[config.mk]
export PLATFORM = ihp-sg13g2
export DESIGN_NAME = exc_capture_unit_flat
export DESIGN_NICKNAME = d
export VERILOG_FILES = /design/src/rtl/exc_capture_if.sv /design/src/rtl/exc_capture_unit.sv /design/src/flat_wrapper.sv
export SDC_FILE = /design/constraint.sdc
export NUM_CORES = 1
export LEC_CHECK = 0
export ABC_AREA = 1
export ABC_CLOCK_PERIOD_IN_PS = 3100
export BUFFER_PORTS_ARGS = -buffer_cell sg13g2_buf_4
export CAP_MARGIN = 5
export CORE_MARGIN = 20
export CORE_UTILIZATION = 55
export CTS_CLUSTER_SIZE = 5
export DETAILED_ROUTE_END_ITERATION = 6
export PLACE_DENSITY = 0.8
export SETUP_SLACK_MARGIN = 0.15
export SYNTH_ARGS = -nofsm -noshare
export SYNTH_HDL_FRONTEND = slang
export SYNTH_SLANG_ARGS = --single-unit
[constraint.sdc]
create_clock -name clk -period 3.1 [get_ports clk]
set_input_delay 0.155 -clock clk [delete_from_list [all_inputs] [get_ports clk]]
set_output_delay 0.155 -clock clk [all_outputs]
set_load 0.02 [all_outputs]
[src/rtl/exc_capture_if.sv]
// Exception capture bus: raw fault sources and trap handshake toward the control FSM.
// The master side drives the faults, the address, the acknowledge and the flush.
interface exc_capture_if #(
   parameter int NSRC = 9,
   parameter int AW   = 32,
   parameter int CW   = 4
);
   logic [NSRC-1:0] exc_in;
   logic [AW-1:0]   addr_in;
   logic            exc_ack;
   logic            flush;
   logic [NSRC-1:0] exc_vis;
   logic            exc_any;
   logic            exc_req;
   logic [CW-1:0]   exc_cause;
   logic [AW-1:0]   exc_tval;
   logic            exc_lost;

   modport master (
      output exc_in, addr_in, exc_ack, flush,
      input  exc_vis, exc_any, exc_req, exc_cause, exc_tval, exc_lost
   );

   modport slave (
      input  exc_in, addr_in, exc_ack, flush,
      output exc_vis, exc_any, exc_req, exc_cause, exc_tval, exc_lost
   );
endinterface

[src/rtl/exc_capture_unit.sv]
// Exception capture unit: per-source pulse stretching, priority capture of cause/address,
// trap request held until acknowledged. Optional lost-exception flag: EXC_LOST_TRACK_EN.
module exc_capture_unit #(
   parameter int NSRC = 9,
   parameter int HOLD = 2,
   parameter int AW   = 32,
   parameter int CW   = 4
) (
   input  logic         clk,
   input  logic         rst,
   exc_capture_if.slave bus
);
   typedef enum logic [0:0] {ST_IDLE = 1'b0, ST_PEND = 1'b1} state_t;

   localparam logic [3:0] HOLD_LD = 4'(HOLD - 1);

   state_t        state_r;
   logic [3:0]    cnt_r [NSRC];
   logic [NSRC-1:0] vis_s;
   logic          ack_pend_s;
   logic          req_r;
   logic [CW-1:0] cause_r;
   logic [AW-1:0] tval_r;

   function automatic logic [CW-1:0] lowest_idx(input logic [NSRC-1:0] v);
      logic [CW-1:0] idx;
      idx = {CW{1'b0}};
      for (int i = NSRC - 1; i >= 0; i--) begin
         if (v[i]) begin
            idx = CW'(i);
         end else begin
            idx = idx;
         end
      end
      return idx;
   endfunction

   assign ack_pend_s = (state_r == ST_PEND) & bus.exc_ack;

   // Stretched view: a live pulse or a still-running hold counter.
   always_comb begin
      vis_s = {NSRC{1'b0}};
      for (int i = 0; i < NSRC; i++) begin
         vis_s[i] = bus.exc_in[i] | (cnt_r[i] != 4'd0);
      end
   end

   // Hold counters; an acknowledge drops stale stretch but keeps same-cycle pulses.
   always_ff @(posedge clk) begin
      for (int i = 0; i < NSRC; i++) begin
         if (rst || bus.flush) begin
            cnt_r[i] <= 4'd0;
         end else if (bus.exc_in[i]) begin
            cnt_r[i] <= HOLD_LD;
         end else if (ack_pend_s || (cnt_r[i] == 4'd0)) begin
            cnt_r[i] <= 4'd0;
         end else begin
            cnt_r[i] <= cnt_r[i] - 4'd1;
         end
      end
   end

   // Capture FSM; cause and address stay frozen while a trap is pending or flushed.
   always_ff @(posedge clk) begin
      if (rst) begin
         state_r <= ST_IDLE;
         req_r   <= 1'b0;
         cause_r <= {CW{1'b0}};
         tval_r  <= {AW{1'b0}};
      end else if (bus.flush) begin
         state_r <= ST_IDLE;
         req_r   <= 1'b0;
      end else begin
         case (state_r)
            ST_IDLE: begin
               if (|vis_s) begin
                  state_r <= ST_PEND;
                  req_r   <= 1'b1;
                  cause_r <= lowest_idx(vis_s);
                  tval_r  <= bus.addr_in;
               end else begin
                  state_r <= ST_IDLE;
                  req_r   <= 1'b0;
               end
            end
            ST_PEND: begin
               if (bus.exc_ack) begin
                  state_r <= ST_IDLE;
                  req_r   <= 1'b0;
               end else begin
                  state_r <= ST_PEND;
                  req_r   <= 1'b1;
               end
            end
            default: begin
               state_r <= ST_IDLE;
               req_r   <= 1'b0;
            end
         endcase
      end
   end

`ifdef EXC_LOST_TRACK_EN
   logic lost_r;

   // Sticky overrun flag: any new fault seen while a trap waits for service.
   always_ff @(posedge clk) begin
      if (rst || bus.flush || ack_pend_s) begin
         lost_r <= 1'b0;
      end else if ((state_r == ST_PEND) && (|bus.exc_in)) begin
         lost_r <= 1'b1;
      end else begin
         lost_r <= lost_r;
      end
   end

   assign bus.exc_lost = lost_r;
`else
   assign bus.exc_lost = 1'b0;
`endif

   assign bus.exc_vis   = vis_s;
   assign bus.exc_any   = |vis_s;
   assign bus.exc_req   = req_r;
   assign bus.exc_cause = cause_r;
   assign bus.exc_tval  = tval_r;
endmodule

[src/flat_wrapper.sv]
// flat-port wrapper written by rule: the top's interface ports become plain ports
module exc_capture_unit_flat 
#(
   parameter int NSRC = 9,
   parameter int HOLD = 2,
   parameter int AW   = 32,
   parameter int CW   = 4
)
  (clk, rst, bus_exc_in, bus_addr_in, bus_exc_ack, bus_flush, bus_exc_vis, bus_exc_any, bus_exc_req, bus_exc_cause, bus_exc_tval, bus_exc_lost);
  exc_capture_if #(.NSRC(NSRC), .AW(AW), .CW(CW)) bus_i ();
  input  logic clk;
  input  logic rst;
  input wire logic [$bits(bus_i.exc_in)-1:0] bus_exc_in;
  input wire logic [$bits(bus_i.addr_in)-1:0] bus_addr_in;
  input wire logic [$bits(bus_i.exc_ack)-1:0] bus_exc_ack;
  input wire logic [$bits(bus_i.flush)-1:0] bus_flush;
  output wire logic [$bits(bus_i.exc_vis)-1:0] bus_exc_vis;
  output wire logic [$bits(bus_i.exc_any)-1:0] bus_exc_any;
  output wire logic [$bits(bus_i.exc_req)-1:0] bus_exc_req;
  output wire logic [$bits(bus_i.exc_cause)-1:0] bus_exc_cause;
  output wire logic [$bits(bus_i.exc_tval)-1:0] bus_exc_tval;
  output wire logic [$bits(bus_i.exc_lost)-1:0] bus_exc_lost;
  assign bus_i.exc_in = bus_exc_in;
  assign bus_i.addr_in = bus_addr_in;
  assign bus_i.exc_ack = bus_exc_ack;
  assign bus_i.flush = bus_flush;
  assign bus_exc_vis = bus_i.exc_vis;
  assign bus_exc_any = bus_i.exc_any;
  assign bus_exc_req = bus_i.exc_req;
  assign bus_exc_cause = bus_i.exc_cause;
  assign bus_exc_tval = bus_i.exc_tval;
  assign bus_exc_lost = bus_i.exc_lost;
  exc_capture_unit #(.NSRC(NSRC), .HOLD(HOLD), .AW(AW), .CW(CW)) u_core (.clk(clk), .rst(rst), .bus(bus_i));
endmodule
[ihp-sg13g2_excerpts/config.mk]
# Some lines of ihp-sg13g2/config.mk
# The design's config.mk overrides what is set with ?=.
export DONT_USE_CELLS += \
sg13g2_lgcp_1 \
sg13g2_sighold \
sg13g2_slgcp_1 \
sg13g2_dfrbp_2
export IO_PLACER_V ?= Metal2
export IO_PLACER_H ?= Metal3
export MIN_ROUTING_LAYER    ?= Metal2
export MAX_ROUTING_LAYER    ?= Metal5
[ihp-sg13g2_excerpts/tech.lef]
# Some lines of ihp-sg13g2/lef/sg13g2_tech.lef
LAYER Metal2
  TYPE ROUTING ;
  DIRECTION VERTICAL ;
  PITCH 0.48 ;
  WIDTH 0.20 ;
END Metal2
LAYER Metal3
  TYPE ROUTING ;
  DIRECTION HORIZONTAL ;
  PITCH 0.42 ;
  WIDTH 0.20 ;
END Metal3
LAYER Metal4
  TYPE ROUTING ;
  DIRECTION VERTICAL ;
  PITCH 0.48 ;
  WIDTH 0.20 ;
END Metal4
LAYER Metal5
  TYPE ROUTING ;
  DIRECTION HORIZONTAL ;
  PITCH 0.42 ;
  WIDTH 0.20 ;
END Metal5
# Some lines of ihp-sg13g2/lef/sg13g2_stdcell.lef
SITE CoreSite
  CLASS CORE ;
  SIZE 0.48 BY 3.78 ;
END CoreSite
[ihp-sg13g2_excerpts/setRC.tcl]
# Some lines of ihp-sg13g2/setRC.tcl
# kohm/um and pF/um, for estimates until the routed wires are extracted.
set_layer_rc -layer Metal2 -resistance 2.53519E-03 -capacitance 1.69121E-04
set_layer_rc -layer Metal3 -resistance 1.54329E-03 -capacitance 1.82832E-04
set_layer_rc -layer Metal4 -resistance 6.31424E-04 -capacitance 1.66454E-04
set_layer_rc -layer Metal5 -resistance 6.84051E-04 -capacitance 8.57431E-05
set_wire_rc -signal -resistance 2.07259E-03 -capacitance 1.73072E-04
set_wire_rc -clock -resistance 2.48603E-03 -capacitance 1.44812E-04
[ihp-sg13g2_excerpts/cells.lib]
/* Excerpt of the cell library that the flow read, with its values unchanged. Cells: for some kinds
   of gate, the type with the most instances after synthesis of the first run. Some cells of the
   worst setup path after synthesis of the first run are included. Delay tables are given for some
   arcs of that path, cut to the rows and columns near its slews and loads. Everything else is left
   out. */
/* ihp-sg13g2/lib/sg13g2_stdcell_typ_1p20V_25C.lib */
library (sg13g2_stdcell_typ_1p20V_25C) {
  delay_model : table_lookup;
  capacitive_load_unit (1,pf);
  leakage_power_unit : "1pW";
  time_unit : "1ns";
  voltage_unit : "1V";
  input_threshold_pct_fall : 50;
  input_threshold_pct_rise : 50;
  nom_temperature : 25;
  nom_voltage : 1.2;
  output_threshold_pct_fall : 50;
  output_threshold_pct_rise : 50;
  slew_lower_threshold_pct_fall : 20;
  slew_lower_threshold_pct_rise : 20;
  slew_upper_threshold_pct_fall : 80;
  slew_upper_threshold_pct_rise : 80;
  operating_conditions (sg13g2_stdcell_typ_1p20V_25C) {
    process : 1;
    temperature : 25;
    voltage : 1.2;
  }
  lu_table_template (TIMING_DELAY_7x7ds1) {
    variable_1 : input_net_transition;
    variable_2 : total_output_net_capacitance;
  }
  cell (sg13g2_buf_16) {
    area : 45.36;
    pin (X) {
      direction : "output";
      function : "A";
      max_capacitance : 4.8;
      timing () {
        related_pin : "A";
        timing_sense : positive_unate;
        timing_type : combinational;
        cell_rise (TIMING_DELAY_7x7ds1) {
          index_1 ("0.0186, 0.0966");
          index_2 ("0.001, 0.3744, 0.624");
          values ( \
            "0.0559696, 0.129942, 0.174003", \
            "0.09361, 0.168776, 0.212744" \
          );
        }
      }
    }
    pin (A) {
      direction : "input";
      capacitance : 0.0170499;
    }
  }
  cell (sg13g2_dfrbpq_1) {
    area : 48.9888;
    cell_leakage_power : 510.516;
    pin (Q) {
      direction : "output";
      function : "IQ";
      max_capacitance : 0.3;
    }
    pin (CLK) {
      direction : "input";
      capacitance : 0.00276968;
    }
    pin (D) {
      direction : "input";
      capacitance : 0.00141962;
    }
    pin (RESET_B) {
      direction : "input";
      capacitance : 0.00508666;
    }
    ff (IQ,IQN) {
      clear : "RESET_B'";
      clocked_on : "CLK";
      next_state : "D";
    }
  }
  cell (sg13g2_inv_1) {
    area : 5.4432;
    cell_leakage_power : 63.0032;
    pin (Y) {
      direction : "output";
      function : "!(A)";
      max_capacitance : 0.3;
    }
    pin (A) {
      direction : "input";
      capacitance : 0.00286745;
    }
  }
  cell (sg13g2_inv_2) {
    area : 7.2576;
    pin (Y) {
      direction : "output";
      function : "!(A)";
      max_capacitance : 0.6;
      timing () {
        related_pin : "A";
        timing_sense : negative_unate;
        timing_type : combinational;
        cell_rise (TIMING_DELAY_7x7ds1) {
          index_1 ("0.3294, 0.6408");
          index_2 ("0.001, 0.0468");
          values ( \
            "0.0504743, 0.212087", \
            "0.0607632, 0.287058" \
          );
        }
      }
    }
    pin (A) {
      direction : "input";
      capacitance : 0.00567488;
    }
  }
  cell (sg13g2_nand2_2) {
    area : 10.8864;
    pin (Y) {
      direction : "output";
      function : "!(A*B)";
      max_capacitance : 0.6;
      timing () {
        related_pin : "A";
        timing_sense : negative_unate;
        timing_type : combinational;
        cell_rise (TIMING_DELAY_7x7ds1) {
          index_1 ("0.174, 0.3294");
          index_2 ("0.001, 0.0468");
          values ( \
            "0.0479238, 0.162963", \
            "0.0586559, 0.215349" \
          );
        }
      }
    }
    pin (A) {
      direction : "input";
      capacitance : 0.00559162;
    }
    pin (B) {
      direction : "input";
      capacitance : 0.00571313;
    }
  }
  cell (sg13g2_nor2_2) {
    area : 10.8864;
    cell_leakage_power : 165.861;
    pin (Y) {
      direction : "output";
      function : "!(A+B)";
      max_capacitance : 0.3;
      timing () {
        related_pin : "B";
        timing_sense : negative_unate;
        timing_type : combinational;
        cell_rise (TIMING_DELAY_7x7ds1) {
          index_1 ("0.0186, 0.0966");
          index_2 ("0.001, 0.0234");
          values ( \
            "0.0310609, 0.0993172", \
            "0.0515849, 0.133242" \
          );
        }
      }
    }
    pin (A) {
      direction : "input";
      capacitance : 0.00580332;
    }
    pin (B) {
      direction : "input";
      capacitance : 0.00560432;
    }
  }
}
The excerpt's cells in the synthesized netlist of the first run
Instances and area
  dfrbpq_1: count 73, area 3576.2 µm²
  nor2_2: count 73, area 794.7 µm²
  inv_1: count 48, area 261.3 µm²
  nand2_2: count 8, area 87.1 µm²
  buf_16: count 7, area 317.5 µm²
  inv_2: count 1, area 7.3 µm²
  other types (19): count 167, area 1692.8 µm²
  total: count 377, area 6736.9 µm²

Worst setup path after synthesis of the first run, arc by arc
OpenSTA, ideal clock, no wires.
Start of the path
  path type: reg-to-reg
  clock arrival at the launching flip-flop: 0.0000 ns
Arcs
  dfrbpq_1: pins CLK->Q, transitions rise->fall, slew at the input 0.0000 ns, fanout 4, load 0.0150 pF, cell delay 0.1796 ns, output arrival 0.1796 ns
  nor2_2: pins A->Y, transitions fall->rise, slew at the input 0.0547 ns, fanout 2, load 0.0058 pF, cell delay 0.0653 ns, output arrival 0.2449 ns
  nand4_1: pins A->Y, transitions rise->fall, slew at the input 0.0465 ns, fanout 3, load 0.0284 pF, cell delay 0.2877 ns, output arrival 0.5326 ns
  inv_2: pins A->Y, transitions fall->rise, slew at the input 0.3360 ns, fanout 1, load 0.0057 pF, cell delay 0.0674 ns, output arrival 0.6000 ns
  nand2_2: pins A->Y, transitions rise->fall, slew at the input 0.0637 ns, fanout 2, load 0.0087 pF, cell delay 0.0588 ns, output arrival 0.6588 ns
  nor2_2: pins A->Y, transitions fall->rise, slew at the input 0.0459 ns, fanout 3, load 0.0081 pF, cell delay 0.0695 ns, output arrival 0.7282 ns
  nand3_1: pins A->Y, transitions rise->fall, slew at the input 0.0547 ns, fanout 3, load 0.0283 pF, cell delay 0.2269 ns, output arrival 0.9551 ns
  nand2_2: pins A->Y, transitions fall->rise, slew at the input 0.2508 ns, fanout 1, load 0.0173 pF, cell delay 0.1016 ns, output arrival 1.0567 ns
  buf_16: pins A->X, transitions rise->rise, slew at the input 0.0849 ns, fanout 10, load 0.1142 pF, cell delay 0.1107 ns, output arrival 1.1674 ns
  inv_16: pins A->Y, transitions rise->fall, slew at the input 0.0444 ns, fanout 7, load 0.0617 pF, cell delay 0.0350 ns, output arrival 1.2024 ns
  buf_16: pins A->X, transitions fall->fall, slew at the input 0.0236 ns, fanout 10, load 0.0551 pF, cell delay 0.0751 ns, output arrival 1.2775 ns
  nor2_2: pins B->Y, transitions fall->rise, slew at the input 0.0264 ns, fanout 1, load 0.0057 pF, cell delay 0.0478 ns, output arrival 1.3254 ns
  nor3_2: pins C->Y, transitions rise->fall, slew at the input 0.0481 ns, fanout 1, load 0.0014 pF, cell delay 0.0306 ns, output arrival 1.3560 ns
At the end point
  arrival: 1.3560 ns
  required time: 2.9693 ns
  path slack: 1.6134 ns

==> Flow_metrics.wiki, run 1 <==
{| class="wikitable"
! Metric !! Value
|-
| Worst Setup Slack, final || roughly 1.1 ns
|-
| Start-to-end type of the worst setup path || flip-flop to flip-flop
|-
| Buffers on Ports || ~90
|-
| CP bufs+invs || 3
|-
| Final #Nets || about 640
|-
| Total of flip-flops plus latches after synthesis || 73
|-
| Die height || 151 µm
|-
| Metal3 layer wire length in the routed design || ~5400 µm
|-
| Count of final setup violators || 0
|-
| Maximum vdd ir drop || around 0.0034 V
|-
| Status || finished, violations left
|-
| Half-perimeter wire length of the detailed placement result || 9820 µm
|-
| Width of the chip || roughly 150 µm
|-
| Initial Utilization || 0.577
|-
| Leading cell types by total area after synthesis || dfrbpq_1, nor2_2, nor3_2
|-
| Max Clock Freq || 491 MHz
|-
| Worst Max-Slew Pin Slew || about 0.25 ns
|-
| Clock skew || 0.00434 ns
|-
| Setup TNS after final layout || 0 ns
|-
| Std cell rows || 28
|-
| Well Taps || 0
|-
| Global-route usage over all layers || 0.0809
|-
| Number of top-level design ports || 93
|-
| Number of instances in the synthesized netlist || around 380
|-
| Tightest slew margin relative to the limit || 0.900
|-
| Number of different library cells in the post-synthesis netlist || 25
|-
| DR WL Metal4 || around 340 µm
|-
| Clock tree from TritonCTS || done
|-
| Failing checks || fanout limit
|-
| Crit-path cells || nor3_2, nand2_2, nor2_2, nand2_2, nor2_2, nand3_1, nand2_2, buf_1, buf_1, buf_1, nor2_1, nor3_1
|-
| Global route overflow || 0
|-
| # clock sinks || 73
|-
| Most common cell after layout, fill and taps aside || buf_4
|-
| # Post-CTS Setup Buffers || 0
|-
| Main flop type after synthesis || dfrbpq_1
|-
| Commonest non-fill, non-tap cells in the layout || buf_4, nor2_2, dfrbpq_1, tiehi, inv_1
|-
| Via-per-instance ratio || 4.94
|-
| Vias post-DR || a little under 3000
|-
| Area inside the core boundary || 11700 µm²
|-
| Router iterations before antenna repair || 4
|-
| Worst-case clock buffer depth || 2
|-
| Clock root buffer || buf_4
|-
| Final number of hold-violating endpoints || 0
|-
| Initial antenna violation count || 0
|-
| Routed Metal2 length || 7540 µm
|-
| N_diodes || 0
|-
| Growth of design area from synthesis to finish || 38.9%
|-
| CTS-repair resized insts || 0
|-
| Number of global-route vias before repair || 3154
|-
| Wirelength per Cell || about 22 µm
|-
| Critical Path Max Stage Delay || between 0.2 and 0.3 ns
|-
| Element type at the critical path start || flip-flop
|-
| Count of antenna-violating nets left after detailed routing || 0
|-
| Highest layer used for signal routing || Metal4
|-
| Pwr/cell area || approximately 240 nW/µm²
|-
| Full die area || approximately 23000 µm²
|-
| Kind of cell adding the most delay to the critical path || simple AND/OR/NAND/NOR gates
|-
| Pin count of the biggest net entering global routing || 17
|-
| Fraction of layout cells with a size suffix above 1 || 0.369
|-
| Filler Cell Count || 449
|-
| Post-synthesis average cell area || between 15 and 20 µm²
|-
| Clock-pin transition on the worst setup and hold timing paths || about 0.030 ns
|-
| Number of max-fanout violations in the final report || 1
|-
| Max-cap violation count || 0
|-
| Path category of the worst min-delay check || primary input to flip-flop
|-
| CTS buffer count || 17
|-
| Clock latency reported for the late side of the worst-skew pair || approximately 0.34 ns
|-
| Wire length of the first global-routing pass || ~20000 µm
|-
| Leak || roughly 230 nW
|-
| Placer congestion estimate || 0.523
|-
| Number of remaining DRC errors || 0
|-
| Setup slack on the worst flop-to-flop path || ~1.1 ns
|-
| Count of yosys warnings during synthesis || 1
|-
| Cells after DPL || between 500 and 600
|-
| Crit path max-delay cell type || buf_1
|-
| Arrival time at the worst endpoint || between 2 and 2.5 ns
|-
| Number of cells in the finished layout apart from fillers || about 600
|-
| Final max-slew violation count || 0
|-
| Seq/Total Area, Yosys || 0.531
|-
| Place WS || between 1 and 1.5 ns
|-
| RSZ-0062 raised after global routing || false
|-
| Fin crit period || about 2 ns
|-
| Post-synthesis instance area || 6740 µm²
|-
| Portion of the clock cycle consumed by the worst path in the final layout || 0.657
|-
| Worst path required time || between 3 and 4 ns
|-
| Crit. End Element || flip-flop
|-
| Number of design-rule violations left by the first detailed-router iteration || 93
|-
| Detailed Route WL || 13300 µm
|-
| Share of the synthesized area in the top cell type || 0.531
|-
| Largest area contributor in the synthesized netlist || dfrbpq_1
|-
| Max FO, Critical Path || 8
|-
| H-tree depth || 4
|}
==> Yosys cell counts (2+ instances only) <==
cell,count
buf_1,6
nor4_1,9
inv_1,48
nand3_1,9
nor3_2,29
nand4_1,2
nand2_1,38
dfrbpq_1,73
nand3b_1,8
a21oi_1,22
nand2_2,8
buf_16,7
nor2_1,21
o21ai_1,9
nor3_1,6
nor2_2,73
==> cells by family after synthesis <==
family,after synthesis,synth area share
simple gates,207,0.325
flops,73,0.531
buf+inv,63,0.0986
compound gates,32,0.0439
other cells,2,0.00215
==> power breakdown <==
part	total (mW)	switching (mW)	internal [mW]
registers	1.34	0.0193	1.32
clock network	0.654	0.258	0.396
logic	0.271	0.138	0.132
total	2.27	0.416	1.85
==> final cells by class <==
type,instances,area (µm²),share of cell area
Inverter,50,303,0.0324
Clock inverter,7,38.1,0.00407
Timing Repair Buffer,144,2030,0.217
Tie cell,74,537,0.0574
Multi-Input combinational cell,239,2480,0.265
Sequential cell,73,3580,0.382
Clock buffer,17,392,0.0419
==> path summary, 6_finish.rpt <==
path | startpoint | end | depth (start not counted)
worst min register to register | u_core.cnt_r[3][3] | u_core.cnt_r[3][3] | 2
worst max-delay path | u_core.cnt_r[4][0] | u_core.bus.exc_tval[23] | 12
worst max register to register | u_core.cnt_r[4][0] | u_core.bus.exc_tval[23] | 12
worst min-delay path | bus_addr_in[15] | u_core.bus.exc_tval[15] | 3
==> through the flow <==
| stage | cell area, µm² | hold slack, ns | power (mW) | utilization |
|---|---|---|---|---|
| 3_3_place_gp | 8340 | 0.275 | 1.59 | 0.714 |
| 5_1_grt | 9360 | 0.000798 | 2.34 | 0.801 |
| 3_5_place_dp | 8340 | 0.279 | 1.59 | 0.714 |
| 6_report | 9360 | 0.0145 | 2.27 | 0.801 |
| 2_1_floorplan | 7260 | 0.216 | 1.50 | - |
| 4_1_cts | 9210 | 0.000430 | 2.27 | 0.789 |
==> state kept, by name, indices dropped and copies added, names as in the netlist <==
register,count
u_core.bus.exc_cause,4
u_core.bus.exc_tval,32
u_core.cnt_r,36
u_core.state_r,1
==> worst register-to-register path: cells and delay by family, from the launching register on <==
family	cells	stage delay (ns)
buffers and inverters	3	0.68
DFF	1	0.22
and+or+nand+nor	9	1.00
==> layer usage <==
metal / GRT usage / up-vias
Metal1: - / 1633
Metal2: 0.209 / 1320
Metal4: 0.00165 / 0
Metal5: 0 / -
Metal3: 0.123 / 31
==> what timing repair did <==
item	CTS	global route
setup endpoints to repair	0	0
hold endpoints to repair	30	9
hold buffers	27	9
(Power assumes the default switching activity.)
==> inputs of run 2 (changes only) <==
ABC_CLOCK_PERIOD_IN_PS = 1700   (was 3100)
CORE_UTILIZATION = 49   (was 55)
PLACE_DENSITY = 0.76   (was 0.8)
clock period = 1.7 ns   (was 3.1 ns; I/O delays follow)
==> run 2 against run 1 <==
Effect of this change:
- clock skew up 0.0035 ns
- critical path depth shrank 4
- die area grew 8.9%
- via count shrank 0.44%
- the run still ends with fanout limit unresolved
- total power grew 83%
- critical endpoint is now bus_exc_any
- first-iteration DRC count increased by 34%
- sequential cell count did not move
- design area is 2.6% higher
- setup slack got worse by 0.79 ns
- combinational power grew 91%
==> Flow_metrics.wiki, run 2 (synthesis gave the netlist of run 1 again) <==
{| class="wikitable"
! Metric !! Value
|-
| Area inside the core boundary || 13200 µm² (+13%)
|-
| Global-route Metal3 utilization || 0.112 (-0.0110)
|-
| Final number of hold-violating endpoints || 0 (unchanged)
|-
| Clock skew || 0.00784 ns (+0.00350 ns)
|-
| Clock tree from TritonCTS || done
|-
| Metal2 usage in global routing || 0.191 (-0.0183)
|-
| Placed cell area || 8420 µm² (+0.89%)
|-
| Leak || 309 nW (+37%)
|-
| Most flops, register || u_core.cnt_r
|-
| Most common cell after layout, fill and taps aside || buf_4
|-
| Max-cap violation count || 0 (unchanged)
|-
| RSZ-0062 raised after global routing || false
|-
| Clock root buffer || buf_4
|-
| H-tree depth || 4 (unchanged)
|-
| Width of the chip || 157 µm (+4.4%)
|-
| Global-route usage over all layers || 0.0734 (-0.00750)
|-
| Commonest non-fill, non-tap cells in the layout || buf_4, nor2_2, tiehi
|-
| R2r worst-path depth || 12 (unchanged)
|-
| Worst-case clock buffer depth || 2 (unchanged)
|-
| Start-to-end type of the worst setup path || flip-flop to output pin
|-
| Number of max-fanout violations in the final report || 1 (unchanged)
|-
| Clock-pin transition on the worst setup and hold timing paths || 0.03 ns (about the same)
|-
| Max FO, Critical Path || 4 (-4)
|-
| Global route overflow || 0 (unchanged)
|-
| Place WS || 0.176 ns (-0.901 ns)
|-
| Final max-slew violation count || 0 (unchanged)
|-
| Arrival time at the worst endpoint || 1.34 ns (-0.90 ns)
|-
| Std cell rows || 30 (+7.1%)
|-
| Footprint of the flip-flops and latches || 3580 µm² (+0.10%)
|-
| Pwr/cell area || 432 nW/µm² (+78%)
|-
| Number of global-route vias before repair || 3150 (-0.13%)
|-
| Final instance area || 9610 µm² (+2.6%)
|-
| Initial Utilization || 0.509 (-0.0672)
|-
| N_diodes || 0 (unchanged)
|-
| Portion of the clock cycle consumed by the worst path in the final layout || 0.838
|-
| Largest register FFs || 36 (unchanged)
|-
| Final #Nets || 663 (+3.0%)
|-
| Half-perimeter wire length of the detailed placement result || 9910 µm (+0.97%)
|-
| Worst path required time || 1.62 ns (-1.68 ns)
|-
| Max Clock Freq || roughly 700 MHz
|-
| Fin crit period || roughly 1.4 ns
|-
| Fraction of layout cells with a size suffix above 1 || 0.376 (+0.00640)
|-
| Vias post-DR || 2971 (-0.44%)
|-
| Wirelength per Cell || 21.0 µm (-4.9%)
|-
| Failing checks || fanout limit
|-
| Count of antenna-violating nets left after detailed routing || 0 (unchanged)
|-
| Crit. End Element || output pin
|-
| Status || finished, violations left
|-
| # clock sinks || 73 (unchanged)
|-
| Worst hold-check slack || 0.0149 ns (+0.000411 ns)
|-
| Wire length of the first global-routing pass || 20100 µm (-0.32%)
|-
| Placer congestion estimate || 0.489 (-6.4%)
|-
| Number of top-level design ports || 93 (unchanged)
|-
| Router iterations before antenna repair || 4 (unchanged)
|-
| Via-per-instance ratio || 4.77 (-3.5%)
|-
| Maximum vdd ir drop || 0.0126 V (+270%)
|-
| Path category of the worst min-delay check || primary input to flip-flop
|-
| Metal4 Resource Use GR || 0 (-0.00165)
|-
| Clock latency reported for the late side of the worst-skew pair || 0.33 ns (about the same)
|-
| Pin count of the biggest net entering global routing || 17 (unchanged)
|-
| Tightest slew margin relative to the limit || 0.912 (+0.0126)
|-
| Element type at the critical path start || flip-flop
|-
| Number of design-rule violations left by the first detailed-router iteration || 125 (+34%)
|-
| Growth of design area from synthesis to finish || 42.6%
|-
| Count of final setup violators || 0 (unchanged)
|-
| Filler Cell Count || 568 (+27%)
|-
| Worst Max-Slew Pin Slew || 0.220 ns (-0.0316 ns)
|-
| Setup TNS after final layout || 0 ns (unchanged)
|-
| Detailed Route WL || 13100 µm (-1.9%)
|-
| Die height || 157 µm (+4.4%)
|-
| CTS buffer count || 17 (unchanged)
|-
| Initial antenna violation count || 0 (unchanged)
|-
| Gr busiest metal || Metal2
|-
| Hold-critical path depth || 4 (+1)
|-
| Buffers on Ports || 91 (unchanged)
|-
| Multi-input logic area || 2480 µm² (unchanged)
|-
| Worst Setup Slack, final || 0.275 ns (-0.788 ns)
|-
| Well Taps || 0 (unchanged)
|-
| Full die area || 24700 µm² (+8.9%)
|-
| Number of remaining DRC errors || 0 (unchanged)
|}
run 2: layout make-up:
cell class | count | area share
Clock buffer | 17 | 0.0408
Clock inverter | 7 | 0.00397
Inverter | 50 | 0.0315
Multi-Input combinational cell | 239 | 0.258
Sequential cell | 73 | 0.373
Tie cell | 74 | 0.0559
Timing Repair Buffer | 163 | 0.237
run 2: repair_timing:
action,4_1_cts,5_1_grt
hold buffers,41,0
setup buffers,0,11
endpoints found under the hold margin,62,0
endpoints found under the setup margin,0,33
resized for setup,0,6
run 2: path summary, 6_finish.rpt:
check / from / slack [ns] / endpoint
max reg2reg: u_core.cnt_r[5][0] / 0.28 / u_core.bus.exc_tval[20]
max: u_core.cnt_r[5][0] / 0.27 / bus_exc_any
min reg2reg: u_core.cnt_r[1][3] / 0.29 / u_core.cnt_r[1][3]
min: rst / 0.01 / u_core.cnt_r[6][0]
run 2: worst max-delay path, cell delays in order (launching register included):
cell and delay, ns:
dfrbpq_2 0.19, nor2_2 0.07, nand3_1 0.13, nor2_2 0.13, nand2_2 0.07, nor2_2 0.08
nand3_1 0.13, buf_2 0.12, buf_4 0.09
run 2: stage by stage:
stage	power, mW	util	std cells
finish	4.15	0.726	623
global route	4.29	0.726	623
CTS	4.17	0.719	612
detailed placement	2.92	0.636	547
global placement	2.91	0.636	547
floorplan	2.74	-	449
run 2: power breakdown:
group          internal, mW  switching [mW]  total (mW)
Combinational         0.262           0.256       0.518
Sequential             2.41          0.0354        2.45
Clock                 0.721           0.459        1.18
run 2: layer usage:
| metal | up-vias | wire length [µm] |
|---|---|---|
| Metal1 | 1670 | - |
| Metal2 | 1262 | 7380 |
| Metal3 | 37 | 5460 |
| Metal4 | 2 | 208 |
| Metal5 | - | 2 |
==> inputs of run 3 (changes only) <==
ABC_CLOCK_PERIOD_IN_PS = 1250   (was 1700)
clock period = 1.25 ns   (was 1.7 ns; I/O delays follow)
==> run 3 against run 2 <==
Effect of this change:
- the flow finishes with violations (fanout limit, setup timing)
- non-clock buffer count is 100 higher
- global-route usage grew 1.9 points
- critical path depth is 10 higher
- core utilization up 11 points
- routed wire length rose by 36%
- sequential power increased by 36%
- clock power up 47%
- critical path type is now flip-flop to flip-flop
- largest power group unchanged
==> Flow_metrics.wiki, run 3 (synthesis gave the netlist of run 1 again) <==
{| class="wikitable"
! Metric !! Value
|-
| Number of cells in the finished layout apart from fillers || 731 (+17%)
|-
| H-tree depth || 4 (unchanged)
|-
| Arrival time at the worst endpoint || 1.76 ns (+0.42 ns)
|-
| Number of design-rule violations left by the first detailed-router iteration || 258 (+110%)
|-
| Clock tree from TritonCTS || done
|-
| Half-perimeter wire length of the detailed placement result || 10400 µm (+4.6%)
|-
| Well Taps || 0 (unchanged)
|-
| Placer congestion estimate || 0.488 (-0.20%)
|-
| Wire length of the first global-routing pass || 25000 µm (+25%)
|-
| Max-cap violation count || 0 (unchanged)
|-
| Clock-pin transition on the worst setup and hold timing paths || 0.03 ns (about the same)
|-
| Die height || 157 µm (unchanged)
|-
| Start-to-end type of the worst setup path || flip-flop to flip-flop
|-
| Commonest non-fill, non-tap cells in the layout || buf_1, nor2_2, buf_4
|-
| Critical hold path startpoint || bus_exc_in[0]
|-
| Reg-to-Reg End || u_core.cnt_r[6][2]
|-
| Fraction of layout cells with a size suffix above 1 || 0.439 (+0.0635)
|-
| Final max-slew violation count || 0 (unchanged)
|-
| # clock sinks || 73 (unchanged)
|-
| N_diodes || 0 (unchanged)
|-
| Max FO, Critical Path || 3 (-1)
|-
| Gr busiest metal || Metal2
|-
| Clock root buffer || buf_4
|-
| Path category of the worst min-delay check || primary input to flip-flop
|-
| Most flops, register || u_core.cnt_r
|-
| Maximum vdd ir drop || 0.00964 V (-24%)
|-
| Full die area || 24700 µm² (unchanged)
|-
| Std cell rows || 30 (unchanged)
|-
| Hold-critical path depth || 6 (+2)
|-
| Status || finished, violations left
|-
| Final #Nets || 763 (+15%)
|-
| Clock latency reported for the late side of the worst-skew pair || 0.33 ns (about the same)
|-
| Metal4 Resource Use GR || 0.000376 (+0.000376)
|-
| Pin count of the biggest net entering global routing || 17 (unchanged)
|-
| Multi-input logic area || 2590 µm² (+4.3%)
|-
| Setup TNS after final layout || -9.48 ns (-9.48 ns)
|-
| Tightest slew margin relative to the limit || 0.900 (-0.0122)
|-
| Worst hold-check slack || 0.0297 ns (+0.0148 ns)
|-
| Clock skew || 0.00541 ns (-0.00243 ns)
|-
| R2r worst-path depth || 18 (+6)
|-
| Vias post-DR || 3763 (+27%)
|-
| Worst path required time || 1.46 ns (-0.16 ns)
|-
| Crit. End Element || flip-flop
|-
| Startpoint of the worst-slack reg-to-reg timing path || u_core.cnt_r[6][0]
|-
| Worst Max-Slew Pin Slew || 0.250 ns (+0.0305 ns)
|-
| Max Clock Freq || about 640 MHz
|-
| Count of final setup violators || 47 (+47)
|-
| Total Power || 6.05 mW (+46%)
|-
| Most common cell after layout, fill and taps aside || buf_1
|-
| Router iterations before antenna repair || 4 (unchanged)
|-
| Detailed Route WL || 17800 µm (+36%)
|-
| Pwr/cell area || 544 nW/µm² (+26%)
|-
| Placed cell area || 8700 µm² (+3.4%)
|-
| Leak || 257 nW (-17%)
|-
| Initial antenna violation count || 0 (unchanged)
|-
| Wirelength per Cell || 24.3 µm (+16%)
|-
| Number of max-fanout violations in the final report || 1 (unchanged)
|-
| CTS buffer count || 17 (unchanged)
|-
| Largest register FFs || 36 (unchanged)
|-
| Sink of the worst hold path || u_core.bus.exc_cause[1]
|-
| Final number of hold-violating endpoints || 0 (unchanged)
|-
| Worst-case clock buffer depth || 2 (unchanged)
|-
| RSZ-0062 raised after global routing || true
|-
| Cells after DPL || 575 (+5.1%)
|-
| Metal2 usage in global routing || 0.264 (+0.0729)
|-
| Element type at the critical path start || flip-flop
|-
| Buffers on Ports || 91 (unchanged)
|-
| Initial Utilization || 0.509 (unchanged)
|-
| Number of global-route vias before repair || 3649 (+16%)
|-
| Fin crit period || approximately 1.6 ns
|-
| Count of antenna-violating nets left after detailed routing || 0 (unchanged)
|-
| Width of the chip || 157 µm (unchanged)
|-
| Setup slack on the worst flop-to-flop path || -0.30 ns (-0.58 ns)
|-
| Number of remaining DRC errors || 0 (unchanged)
|-
| Number of top-level design ports || 93 (unchanged)
|-
| Filler Cell Count || 425 (-25%)
|-
| Growth of design area from synthesis to finish || 64.9%
|-
| Footprint of the flip-flops and latches || 3600 µm² (+0.51%)
|-
| Failing checks || fanout limit, setup timing
|-
| Worst Setup Slack, final || -0.304 ns (-0.579 ns)
|-
| Portion of the clock cycle consumed by the worst path in the final layout || 1.24
|-
| Final instance area || 11100 µm² (+16%)
|-
| Global route overflow || 0 (unchanged)
|-
| Global-route Metal3 utilization || 0.121 (+0.00921)
|-
| Via-per-instance ratio || 5.15 (+7.9%)
|-
| Global-route usage over all layers || 0.0920 (+0.0186)
|-
| Area inside the core boundary || 13200 µm² (unchanged)
|}
==> run 3: cell types whose count changed in the layout (fill, tap and decap cells not counted), moves of 9 or more <==
cell and delta:
buf_8 +13, inv_2 +14, dfrbpq_1 -10, nor2_2 +13, dfrbpq_2 +10, buf_1 +68
nor2_1 -13, buf_2 +24, buf_16 +9, inv_1 -15
==> run 3: where the power goes <==
part	switching [mW]	internal [mW]
clock network	0.685	1.05
registers	0.0495	3.28
logic	0.446	0.531
==> run 3: per-layer routing <==
| metal | vias up | routed length, µm |
|---|---|---|
| Metal1 | 1888 | - |
| Metal2 | 1684 | 10200 |
| Metal3 | 189 | 6300 |
| Metal4 | 2 | 1240 |
| Metal5 | - | 14 |
==> run 3: layout make-up <==
| class | instances | area share |
|---|---|---|
| Sequential cell | 73 | 0.324 |
| Timing Repair Buffer | 263 | 0.321 |
| Multi-Input combinational cell | 239 | 0.233 |
| Tie cell | 74 | 0.0484 |
| Clock buffer | 25 | 0.0405 |
| Inverter | 50 | 0.0301 |
| Clock inverter | 7 | 0.00343 |
==> run 3: worst max-delay path by stage <==
stage | slack (ns) | endpoint | startpoint | cells after the start
4_1_cts | -0.1 | bus_exc_any | u_core.cnt_r[6][1] | 8
3_3_place_gp | 0.006 | u_core.bus.exc_tval[16] | u_core.cnt_r[2][0] | 12
2_1_floorplan | -0.21 | u_core.bus.exc_tval[11] | u_core.cnt_r[7][1] | 12
6_report | -0.30 | u_core.cnt_r[6][2] | u_core.cnt_r[6][0] | 18
3_5_place_dp | -0.05 | u_core.bus.exc_tval[23] | u_core.cnt_r[2][0] | 11
5_1_grt | -0.42 | u_core.cnt_r[6][2] | u_core.cnt_r[6][0] | 18
==> run 3: per-stage QoR <==
step	utilization	setup WS [ns]
floorplan	-	-0.213
global route	0.840	-0.419
CTS	0.806	-0.0974
global placement	0.658	0.00601
finish	0.840	-0.304
detailed placement	0.658	-0.0469
==> run 3: what timing repair did <==
action                                  in CTS  in global routing
endpoints found under the setup margin      40                 55
pin swaps                                   12                 26
resized for setup                           45                 69
setup buffers                               54                 27
hold buffers                                43                  0
endpoints found under the hold margin       69                  0
==> run 3: worst max-delay path, cell delays in order, from the launching register on <==
cell and delay (ns):
dfrbpq_1 0.19, nor2_2 0.08, buf_1 0.07, buf_1 0.06, buf_1 0.06, buf_1 0.07
buf_1 0.06, buf_1 0.06, buf_1 0.07, buf_1 0.08, buf_1 0.08, buf_1 0.07
buf_1 0.07, buf_1 0.07, buf_1 0.08, inv_2 0.05, nor2_2 0.09, inv_1 0.05
a21oi_1 0.07
